$ cat src/rtl/pc_gen.sv
// Fetch-stage PC generator: selects the next PC and steers returns through a circular RAS.
module pc_gen #(
    parameter logic [31:0] RESET_PC  = 32'h0000_3000,
    parameter logic [31:0] EXC_VEC   = 32'h0000_4180,
    parameter int          RAS_DEPTH = 8
) (
    input  logic                         clk,
    input  logic                         reset,
    input  logic                         stall,
    input  logic [2:0]                   npc_sel,
    input  logic [31:0]                  d_pc,
    input  logic [25:0]                  imm,
    input  logic                         cond,
    input  logic                         link,
    input  logic                         ret,
    input  logic [31:0]                  ra,
    input  logic                         ra_valid,
    input  logic                         fix_valid,
    input  logic [31:0]                  fix_pc,
    output logic [31:0]                  pc,
    output logic [31:0]                  npc,
    output logic                         ras_stall,
    output logic                         ras_empty,
    output logic                         ras_full,
    output logic [$clog2(RAS_DEPTH):0]   ras_count
);

    localparam int PW = $clog2(RAS_DEPTH);
    localparam int CW = PW + 1;

    typedef enum logic [2:0] {
        PC_ADD_4  = 3'd0,
        PC_BRANCH = 3'd1,
        PC_JUMP   = 3'd2,
        PC_REG    = 3'd3,
        PC_EXC    = 3'd4
    } npc_sel_e;

    logic [31:0]   pc_q;
    logic [31:0]   rasMem_q [RAS_DEPTH];
    logic [PW-1:0] rasPtr_q, rasPtr_d;
    logic [CW-1:0] rasCount_q, rasCount_d;

    logic [31:0]   pcPlus4, branchTarget, jumpTarget, rasTop, pushVal;
    logic          rasIsEmpty, rasIsFull, doPush, doPop, regStall;

    always_comb begin
        pcPlus4      = pc_q + 32'd4;
        branchTarget = d_pc + 32'd4 + {{14{imm[15]}}, imm[15:0], 2'b00};
        jumpTarget   = {d_pc[31:28], imm, 2'b00};
        pushVal      = d_pc + 32'd8;
        rasTop       = rasMem_q[rasPtr_q];
        rasIsEmpty   = (rasCount_q == '0);
        rasIsFull    = (rasCount_q == CW'(RAS_DEPTH));
    end

    always_comb begin
        npc      = pcPlus4;
        regStall = 1'b0;
        doPush   = 1'b0;
        doPop    = 1'b0;
        if (fix_valid) begin
            npc = fix_pc;
        end else if (stall) begin
            npc = pc_q;
        end else begin
            case (npc_sel)
                PC_BRANCH: npc = cond ? branchTarget : pcPlus4;
                PC_JUMP: begin
                    npc    = jumpTarget;
                    doPush = link;
                end
                PC_REG: begin
                    if (ra_valid) begin
                        npc = ra;
                    end else if (!rasIsEmpty) begin
                        npc = rasTop;
                    end else begin
                        npc      = pc_q;
                        regStall = 1'b1;
                    end
                    doPop = ret && !regStall;
                end
                PC_EXC:  npc = EXC_VEC;
                default: npc = pcPlus4;
            endcase
        end
    end

    // Popping an empty stack leaves pointer and count alone; pushing a full one wraps over the oldest.
    always_comb begin
        rasPtr_d   = rasPtr_q;
        rasCount_d = rasCount_q;
        if (doPush) begin
            rasPtr_d = rasPtr_q + 1'b1;
            if (!rasIsFull) begin
                rasCount_d = rasCount_q + 1'b1;
            end
        end else if (doPop && !rasIsEmpty) begin
            rasPtr_d   = rasPtr_q - 1'b1;
            rasCount_d = rasCount_q - 1'b1;
        end
    end

    always_ff @(posedge clk or negedge reset) begin
        if (!reset) begin
            pc_q       <= RESET_PC;
            rasPtr_q   <= '0;
            rasCount_q <= '0;
            for (int i = 0; i < RAS_DEPTH; i++) begin
                rasMem_q[i] <= '0;
            end
        end else begin
            pc_q       <= npc;
            rasPtr_q   <= rasPtr_d;
            rasCount_q <= rasCount_d;
            if (doPush) begin
                rasMem_q[rasPtr_d] <= pushVal;
            end
        end
    end

    assign pc        = pc_q;
    assign ras_stall = regStall && reset;
    assign ras_empty = rasIsEmpty;
    assign ras_full  = rasIsFull;
    assign ras_count = rasCount_q;

endmodule
$ cat config.mk
export PLATFORM = ihp-sg13g2
export DESIGN_NAME = pc_gen
export DESIGN_NICKNAME = d
export VERILOG_FILES = /design/src/rtl/pc_gen.sv
export SDC_FILE = /design/constraint.sdc
export NUM_CORES = 1
export LEC_CHECK = 0
export BUFFER_PORTS_ARGS = -buffer_cell sg13g2_buf_4
export CORE_UTILIZATION = 60
export DETAILED_ROUTE_END_ITERATION = 10
export GPL_TIMING_DRIVEN = 0
export PLACE_DENSITY = 0.81
export SYNTH_ARGS = -nofsm -noshare
export SYNTH_HDL_FRONTEND = slang
export SYNTH_SLANG_ARGS = --single-unit
$ cat constraint.sdc
create_clock -name clk -period 3.1 [get_ports clk]
set_input_delay 0.62 -clock clk [delete_from_list [all_inputs] [get_ports clk]]
set_output_delay 0.62 -clock clk [all_outputs]
set_load 0.005 [all_outputs]
Yosys cells after proc, flatten, opt, wreduce, memory -nomap -nowiden:

Index checks and enable logic that the tools add are counted.

* flip-flop bits (word level): 295
* bits of input ports: 133
* output and inout port bits: 71
* word-level logic and storage cells: 70

* add/sub/neg operators: 8
* $lt $le $gt $ge: 3
* equality and inequality tests: 6
* multiplexer cells: 31
* bitwise logic cells: 2
* reduce and logical (&&, ||, !) cells: 9

Operator list (number)
* bitwise mux 256 bit: 1
* 2-to-1 mux 32 bit: 8
* one-hot mux 32 bit (4 select lines): 1
* binary-select mux 32 bit (select 3 bit): 1
* demux 32 bit (select 3 bit): 1
* adder 32 x 3 -> 32 bit (second input constant): 2
* adder 32 bit: 1
* adder 32 x 4 -> 32 bit (second input constant): 1
* 2-to-1 mux 1 bit: 14
* 2-to-1 mux 4 bit: 3
* greater-or-equal comparator 4 bit (second input constant): 2
* inverter 3 -> 4 bit: 2
* == test 3 x 2 -> 1 bit (second input constant): 2
* 2-to-1 mux 3 bit: 2
* adder 4 x 1 -> 4 bit (second input constant): 1
* == test 4 bit (second input constant): 1
* logical AND 1 bit: 4
* logical NOT 4 bit: 1
* less-than comparator 4 x 1 -> 1 bit (second input constant): 1
* subtractor 4 x 1 -> 4 bit (second input constant): 1
* adder 3 x 1 -> 3 bit (second input constant): 1
* == test 3 x 1 -> 1 bit (second input constant): 1
* == test 3 bit (second input constant): 1
* subtractor 3 x 1 -> 3 bit (second input constant): 1
* 4 further kinds: 5

Longest topological paths before layout:

Gate-level depths: netlist of run 1.

* word-level depth: 20
* mapped depth: 16
* mapped depth without buffers: 11

Worst setup path before layout of run 1:

Ideal clock, no wire load.

* path type: input to output
* start: input d_pc[11]
* end: output npc[29]
* arrival time: 2279 ps
* slack: 201 ps
* stages: 14
* buffers on the path: 4
* cell sequence: buf_2 xor2_1 buf_1 mux2_1 a22oi_1 or3_1 buf_1 a221oi_1 o21ai_1 buf_2 nand2_1 mux2_1 and2_1 or3_1

* word-level cells in the longest chain between the ends: 6

RTL lines
* start: declaration: RTL line 11 `input logic [31:0] d_pc,`
* adder 32 x 3 -> 32 bit: RTL line 49 `branchTarget = d_pc + 32'd4 + {{14{imm[15]}}, imm[15:0], 2'b00};`
* adder 32 bit: RTL line 49
* 2-to-1 mux 32 bit: RTL line 68 `PC_BRANCH: npc = cond ? branchTarget : pcPlus4;`
* one-hot mux 32 bit (4 select lines): RTL line 67 `case (npc_sel)`
* 2-to-1 mux 32 bit: RTL line 64 `end else if (stall) begin`
* 2-to-1 mux 32 bit: RTL line 62 `if (fix_valid) begin`
* end: declaration: RTL line 21 `output logic [31:0] npc,`

No other way between the ends.

Worst setup path in the final report of run 1:

* start: input d_pc[2]
* end: output npc[11]

The elaborated chain is that of the path after synthesis.

==> impl_metrics.toml, run 1 <==
[timing]
clock.fmax_mhz = 303.3
clock_skew_ns = 0.01511
finalCritPeriodShare = 1.064
rsz0062_at_grt = "yes"
fin_ws_ns = -0.1972
tightest_slew_ns = 0.3815
drv_slew = 0
finalSetupViolCount = 17
hold_viol = 0
period_minus_slack_ns = 3.297
slew_headroom = 0.8479
drv_fanout = 0
whs_ns = 0.2854

[floorplan]
ios = 204
core_um2 = 53680
die_area_um2 = 71980
num_rows = 61
die_w_um = 268.3
die_h_um = 268.3
taps = 0
start_util = 0.6084

[synth]
synth_cells = 2059
ys_seq_area_frac = 0.4425
synth.avg_cell_area_um2 = 15.86
synth_area_um2 = 32660
ys_seq_elements = 295
yosys_warnings = 1
synth_cell_types = 33
syn_nets = 2192

[critical_path]
crit_type = "input pin to primary output"
crit_path_end_kind = "primary output"
crit_fanout = 3
crit_buf_inv = 5
cp_top_family = "compound AO/OA/AOI/OAI gates"
worstPathArrival_ns = 2.68
slowest_delay_ns = 0.22
cp-start-kind = "input pin"
crit_chain = "buf_16 -> o21ai_1 -> buf_2 -> buf_2 -> a221oi_1 -> nor4_2 -> o21ai_1 -> a221oi_1 -> buf_2 -> nand2b_1 -> a21oi_2 -> mux2_1 -> a221oi_1 -> nor2_1 -> buf_4"
critPathRequiredTime_ns = 2.48
critPathSlowestCell = "nor4_2"

[clocking]
clock_latency_ns = 0.32
htree_num_levels = 3
numCtsBuffers = 46
cts.clk_slew.worst_paths_ns = 0.02
cts_num_sinks = 295
cts_root_buf = "buf_8"
cts_buffer_depth = 3
cts_tree = "built"
cts-hold-fix-buffers = 0

[power_and_ir_drop]
seq_power_share = 0.472
power.switching_w = 0.003227
combPwrFrac = 0.278
clockPowerShare = 0.250
leakage_nw = 1175
peakVddDrop_mv = 17.92
p_int_w = 0.009788
power_density_nw_per_um2 = 324.1
switching_share = 0.2479

[global_routing]
grt_pass1_wl_um = 148400
grt_pass1_vias = 17980
antenna_found_initial = 0
grtUsageTotal = 0.1827
grt_overflow_total = 0
grt_max_degree = 9

[cells_and_area]
fin_area_um2 = 40160
n_fill_cell = 2162
layout_common_cells = "424 x buf_1, 287 x dfrbpq_1, 244 x nand2_1"
antennaDiodeCount = 0
multiInputGateArea_um2 = 16060
postLayoutCoreUtil = 0.7482
drive_above_1_share = 0.1559
fin_nets = 2691
layout_commonest_cell = "buf_1"
register_area_um2 = 14470
syn2layout_area_growth_pct = 22.98

[detailed_routing]
first_iter_violations = 2593
drc = 0
firstDrtPassIters = 7
antenna_left = 0
drt-total-wl_um = 105500
wl_per_cell_um = 41.20
routed_via_density = 7.652
num_vias = 19590

[place]
gp_congestion = 0.5774
port_buffers = 157
hpwlAfterDp_um = 78150
postPlaceCellArea_um2 = 36220

[worst_hold_path]
hold_class = "register to register"

[outcome]
status = "finished, violations left"
violations = "negative setup slack"

[flow_run]
maxCapViolCount = 0
-- power by group through the flow --
stage / sequential, W / combinational, W / clock [W]
2_1_floorplan: 0.00607 / 0.00208 / 0
4_1_cts: 0.00612 / 0.00336 / 0.00321
5_1_grt: 0.00617 / 0.00376 / 0.00335
3_5_place_dp: 0.00613 / 0.00322 / 0
3_3_place_gp: 0.00613 / 0.00302 / 0
6_report: 0.00614 / 0.00362 / 0.00325
-- routing by layer --
metal   part of all wire  wire, um  global-route usage
Metal2              0.43     45140              0.4398
Metal5            0.0092       974            0.001144
Metal3              0.41     43730              0.2717
Metal4              0.15     15640             0.03978
-- cell usage after synthesis --
cell | n | share of area
a21o_1 | 19 | 0.0074
a21oi_1 | 213 | 0.059
a221oi_1 | 42 | 0.019
a22oi_1 | 24 | 0.0080
and2_1 | 35 | 0.0097
and3_1 | 7 | 0.0027
and3_2 | 1 | 0.00039
and4_1 | 10 | 0.0044
buf_1 | 221 | 0.049
buf_2 | 33 | 0.0092
buf_4 | 8 | 0.0036
buf_8 | 4 | 0.0029
dfrbpq_1 | 295 | 0.44
inv_1 | 46 | 0.0077
mux2_1 | 58 | 0.032
mux4_1 | 64 | 0.075
nand2_1 | 249 | 0.055
nand2b_1 | 49 | 0.014
nand3_1 | 29 | 0.0081
nand3b_1 | 1 | 0.00039
nand4_1 | 13 | 0.0043
nor2_1 | 209 | 0.046
nor2b_1 | 20 | 0.0056
nor3_1 | 33 | 0.0092
nor3_2 | 3 | 0.0015
nor4_1 | 12 | 0.0040
nor4_2 | 1 | 0.00067
o21ai_1 | 239 | 0.066
or2_1 | 8 | 0.0022
or3_1 | 4 | 0.0016
or4_1 | 2 | 0.00089
xnor2_1 | 75 | 0.033
xor2_1 | 32 | 0.014
-- repair_timing --
| item | CTS | global route |
|---|---|---|
| setup buffers | 102 | 48 |
| endpoints found under the setup margin | 71 | 113 |
| pin swaps | 36 | 69 |
| resized for setup | 127 | 82 |
-- sequential cells by signal, summed over array words and instances, names as in the netlist --
| register | flops |
|---|---|
| pc | 32 |
| rasMem_q | 256 |
| rasPtr_q | 3 |
| ras_count | 4 |
-- worst min-delay path, cell delays in order, from the launching register on --
cell and delay, ns:
dfrbpq_1 0.17, nand2_1 0.04, o21ai_1 0.04
-- layout make-up --
type                    instances  share of cell area
flip-flops and latches        295              0.3602
plain buffers                 254             0.05895
inverters                      46            0.006234
repair buffers                463              0.1241
multi-input cells            1452              0.4000
clock buffers                  49             0.05046
clock inverters                 1           0.0001355
-- per-stage QoR --
step / power, W / worst slack (ns) / cells / TNS [ns]
2_1_floorplan: 0.008145 / 0.2009 / 2059 / 0
4_1_cts: 0.01269 / -0.03604 / 2536 / -0.03604
3_5_place_dp: 0.009347 / -0.4542 / 2393 / -34.60
5_1_grt: 0.01327 / -0.2071 / 2560 / -3.193
3_3_place_gp: 0.009155 / -0.3796 / 2216 / -4.521
6_report: 0.01302 / -0.1972 / 2560 / -1.488
-- cell families (layout without fill, tap and decap cells) --
logic type	Yosys count	in the layout	share of synthesized area
buffers and inverters	312	813	0.07239
AOI/OAI and AO/OA	537	537	0.1596
and+or+nand+nor	686	686	0.1710
DFF	295	295	0.4425
xor gates and xnor gates	107	107	0.04756
muxes	122	122	0.1069
-- path summary, 6_finish.rpt --
path	endpoint	slack (ns)	cells after the start	start
max in group asynchronous	rasMem_q[201]	1.46	5	reset
setup / recovery	npc[11]	-0.20	15	d_pc[2]
hold reg to reg	rasMem_q[123]	0.29	2	rasMem_q[123]
setup reg to reg	rasMem_q[85]	0.63	14	rasPtr_q[2]
min in group asynchronous	rasMem_q[50]	0.88	3	reset
hold / removal	rasMem_q[123]	0.29	2	rasMem_q[123]
Note: power is estimated with default switching activity, not from simulation.
==> inputs of run 2 (changes only) <==
--- a/config.mk
+++ b/config.mk
@@ -10,6 +10,8 @@
 export DETAILED_ROUTE_END_ITERATION = 10
 export GPL_TIMING_DRIVEN = 0
 export PLACE_DENSITY = 0.81
+export SKIP_LAST_GASP = 1
 export SYNTH_ARGS = -nofsm -noshare
 export SYNTH_HDL_FRONTEND = slang
 export SYNTH_SLANG_ARGS = --single-unit
+export TNS_END_PERCENT = 1
==> run 2 against run 1 <==
Final area shrank 2.4%. Routed wire length decreased by 4.0%. Maximum frequency rose by 1.9%. Count of clock-buffer cells in the layout stayed put. Sequential power is essentially flat. The flow still finishes with violations (negative setup slack). Register-to-register slack lost 0.19 ns. Global-route usage decreased by 0.48 points. Final cell count shrank 2.3%. Sequential share of layout area up 0.86 points. Core utilization fell by 1.8 points.
==> impl_metrics.toml, run 2 (synthesis gave the netlist of run 1 again) <==
[cells_and_area]
fin_nets = 2631
n_fill_cell = 2257
antennaDiodeCount = 0
stdcell_count = 2500
layout_common_cells = "387 x buf_1, 290 x dfrbpq_1, 246 x nand2_1"
largest_reg_flops = 256
syn2layout_area_growth_pct = 20.06
regMostFlops = "rasMem_q"
postLayoutCoreUtil = 0.7304
drive_above_1_share = 0.1416
layout_commonest_cell = "buf_1"

[outcome]
status = "finished, violations left"
violations = "negative setup slack"

[critical_path]
crit_fanout = 8
r2r-end = "rasMem_q[57]"
rrSetupSlack_ns = 0.44
worstPathArrival_ns = 2.62
r2r_cells = 14
startpoint = "imm[7]"
critPathSlowestCell = "mux2_1"
crit_path_end_kind = "primary output"
slowest_delay_ns = 0.19
r2r_start = "rasPtr_q[2]"
crit_type = "input pin to primary output"
crit_chain = "buf_2 -> buf_2 -> xnor2_1 -> nor2_2 -> a221oi_1 -> buf_2 -> or3_1 -> a221oi_1 -> buf_2 -> o21ai_1 -> buf_2 -> nand2_2 -> mux2_1 -> nor4_2 -> or3_2 -> buf_8"
worst_path_most_repeated_cell = "buf_2"
cp-start-kind = "input pin"
critPathRequiredTime_ns = 2.48

[power_and_ir_drop]
combPwrFrac = 0.271
seq_power_share = 0.476
power_density_nw_per_um2 = 328.3
clockPowerShare = 0.253
p_int_w = 0.009695
leakage_nw = 1209
switching_share = 0.2467
peakVddDrop_mv = 13.04
power.switching_w = 0.003176

[worst_hold_path]
holdPathEnd = "rasMem_q[123]"
worstHoldPathCells = 2
min_from = "rasMem_q[123]"
hold_class = "register to register"

[place]
hpwlAfterDp_um = 78150
port_buffers = 157
placed_cells = 2393
gp_congestion = 0.5774

[global_routing]
grt_pass1_wl_um = 144500
grt_max_degree = 9
grtUsageTotal = 0.1779
antenna_found_initial = 0
grt_overflow_total = 0
grt_pass1_vias = 17580

[floorplan]
num_rows = 61
start_util = 0.6084
die_area_um2 = 71980
core_um2 = 53680
taps = 0
die_h_um = 268.3
ios = 204
die_w_um = 268.3

[detailed_routing]
num_vias = 18970
antenna_left = 0
firstDrtPassIters = 5
drc = 0
first_iter_violations = 2260
routed_via_density = 7.590
drt-total-wl_um = 101200
wl_per_cell_um = 40.49

[timing]
finalCritPeriodShare = 1.044
slew_headroom = 0.8245
clock_skew_ns = 0.01649
tns_ns = -2.557
period_minus_slack_ns = 3.236
tightest_slew_ns = 0.4400
drv_fanout = 0
whs_ns = 0.2838
hold_viol = 0
rsz0062_at_grt = "yes"
drv_slew = 0
clock.fmax_mhz = 309.0
finalSetupViolCount = 58
fin_ws_ns = -0.1363

[flow_run]
maxCapViolCount = 0

[clocking]
clock_latency_ns = 0.32
cts_num_sinks = 295
htree_num_levels = 3
cts.clk_slew.worst_paths_ns = 0.02
cts_tree = "built"
cts_root_buf = "buf_8"
cts_buffer_depth = 3
numCtsBuffers = 46
## run 2: power by group through the flow
stage | clock network (W) | registers [W] | logic, W
after global placement | 0 | 0.00613 | 0.00302
after detailed placement | 0 | 0.00613 | 0.00322
after global routing | 0.00335 | 0.00616 | 0.00362
after CTS | 0.00321 | 0.00611 | 0.00331
final | 0.00326 | 0.00613 | 0.00348
after floorplan | 0 | 0.00607 | 0.00208
## run 2: worst max-delay path by stage
stage	endpoint	slack, ns	cells past startpoint
finish	npc[29]	-0.14	16
global placement	npc[29]	-0.38	15
detailed placement	npc[29]	-0.45	14
CTS	npc[29]	-0.09	15
floorplan	npc[29]	0.20	14
global route	npc[7]	-0.24	24
## run 2: cell type report
type / instances / area (um2) / area share
clock inverter: 1 / 5.443 / 0.0001388
sequential: 295 / 14460 / 0.3688
multi-input combinational: 1452 / 15980 / 0.4076
timing repair buffer: 398 / 4248 / 0.1083
clock buffer: 49 / 2027 / 0.05169
inverter: 46 / 250.4 / 0.006386
buffer: 259 / 2237 / 0.05706
## run 2: stage by stage
stage / power, W / setup slack, ns / cell area, um2
after floorplan: 0.008145 / 0.2009 / 32660
after global placement: 0.009155 / -0.3796 / 34940
after detailed placement: 0.009347 / -0.4542 / 36220
after CTS: 0.01263 / -0.08692 / 38780
after global routing: 0.01313 / -0.2450 / 39210
final: 0.01287 / -0.1363 / 39210
## run 2: worst max-delay path: cells and delay by family
family,cells,cell delay [ns]
and+or+nand+nor,5,0.69
muxes,1,0.19
xor gates and xnor gates,1,0.16
AOI/OAI and AO/OA,3,0.33
buffers and inverters,6,0.61
## run 2: what timing repair did
action,in CTS,in global routing
hold buffers,0,0
endpoints found under the setup margin,71,117
resized for setup,68,55
pin swaps,18,32
setup buffers,37,29
## run 2: metal layers
layer   wire [um]  GRT usage  vias up
Metal5        809  0.0005722        -
Metal4      13730    0.03751      106
Metal3      43260     0.2683     1634
Metal2      43440     0.4254     8997
Metal1          -          -     8237
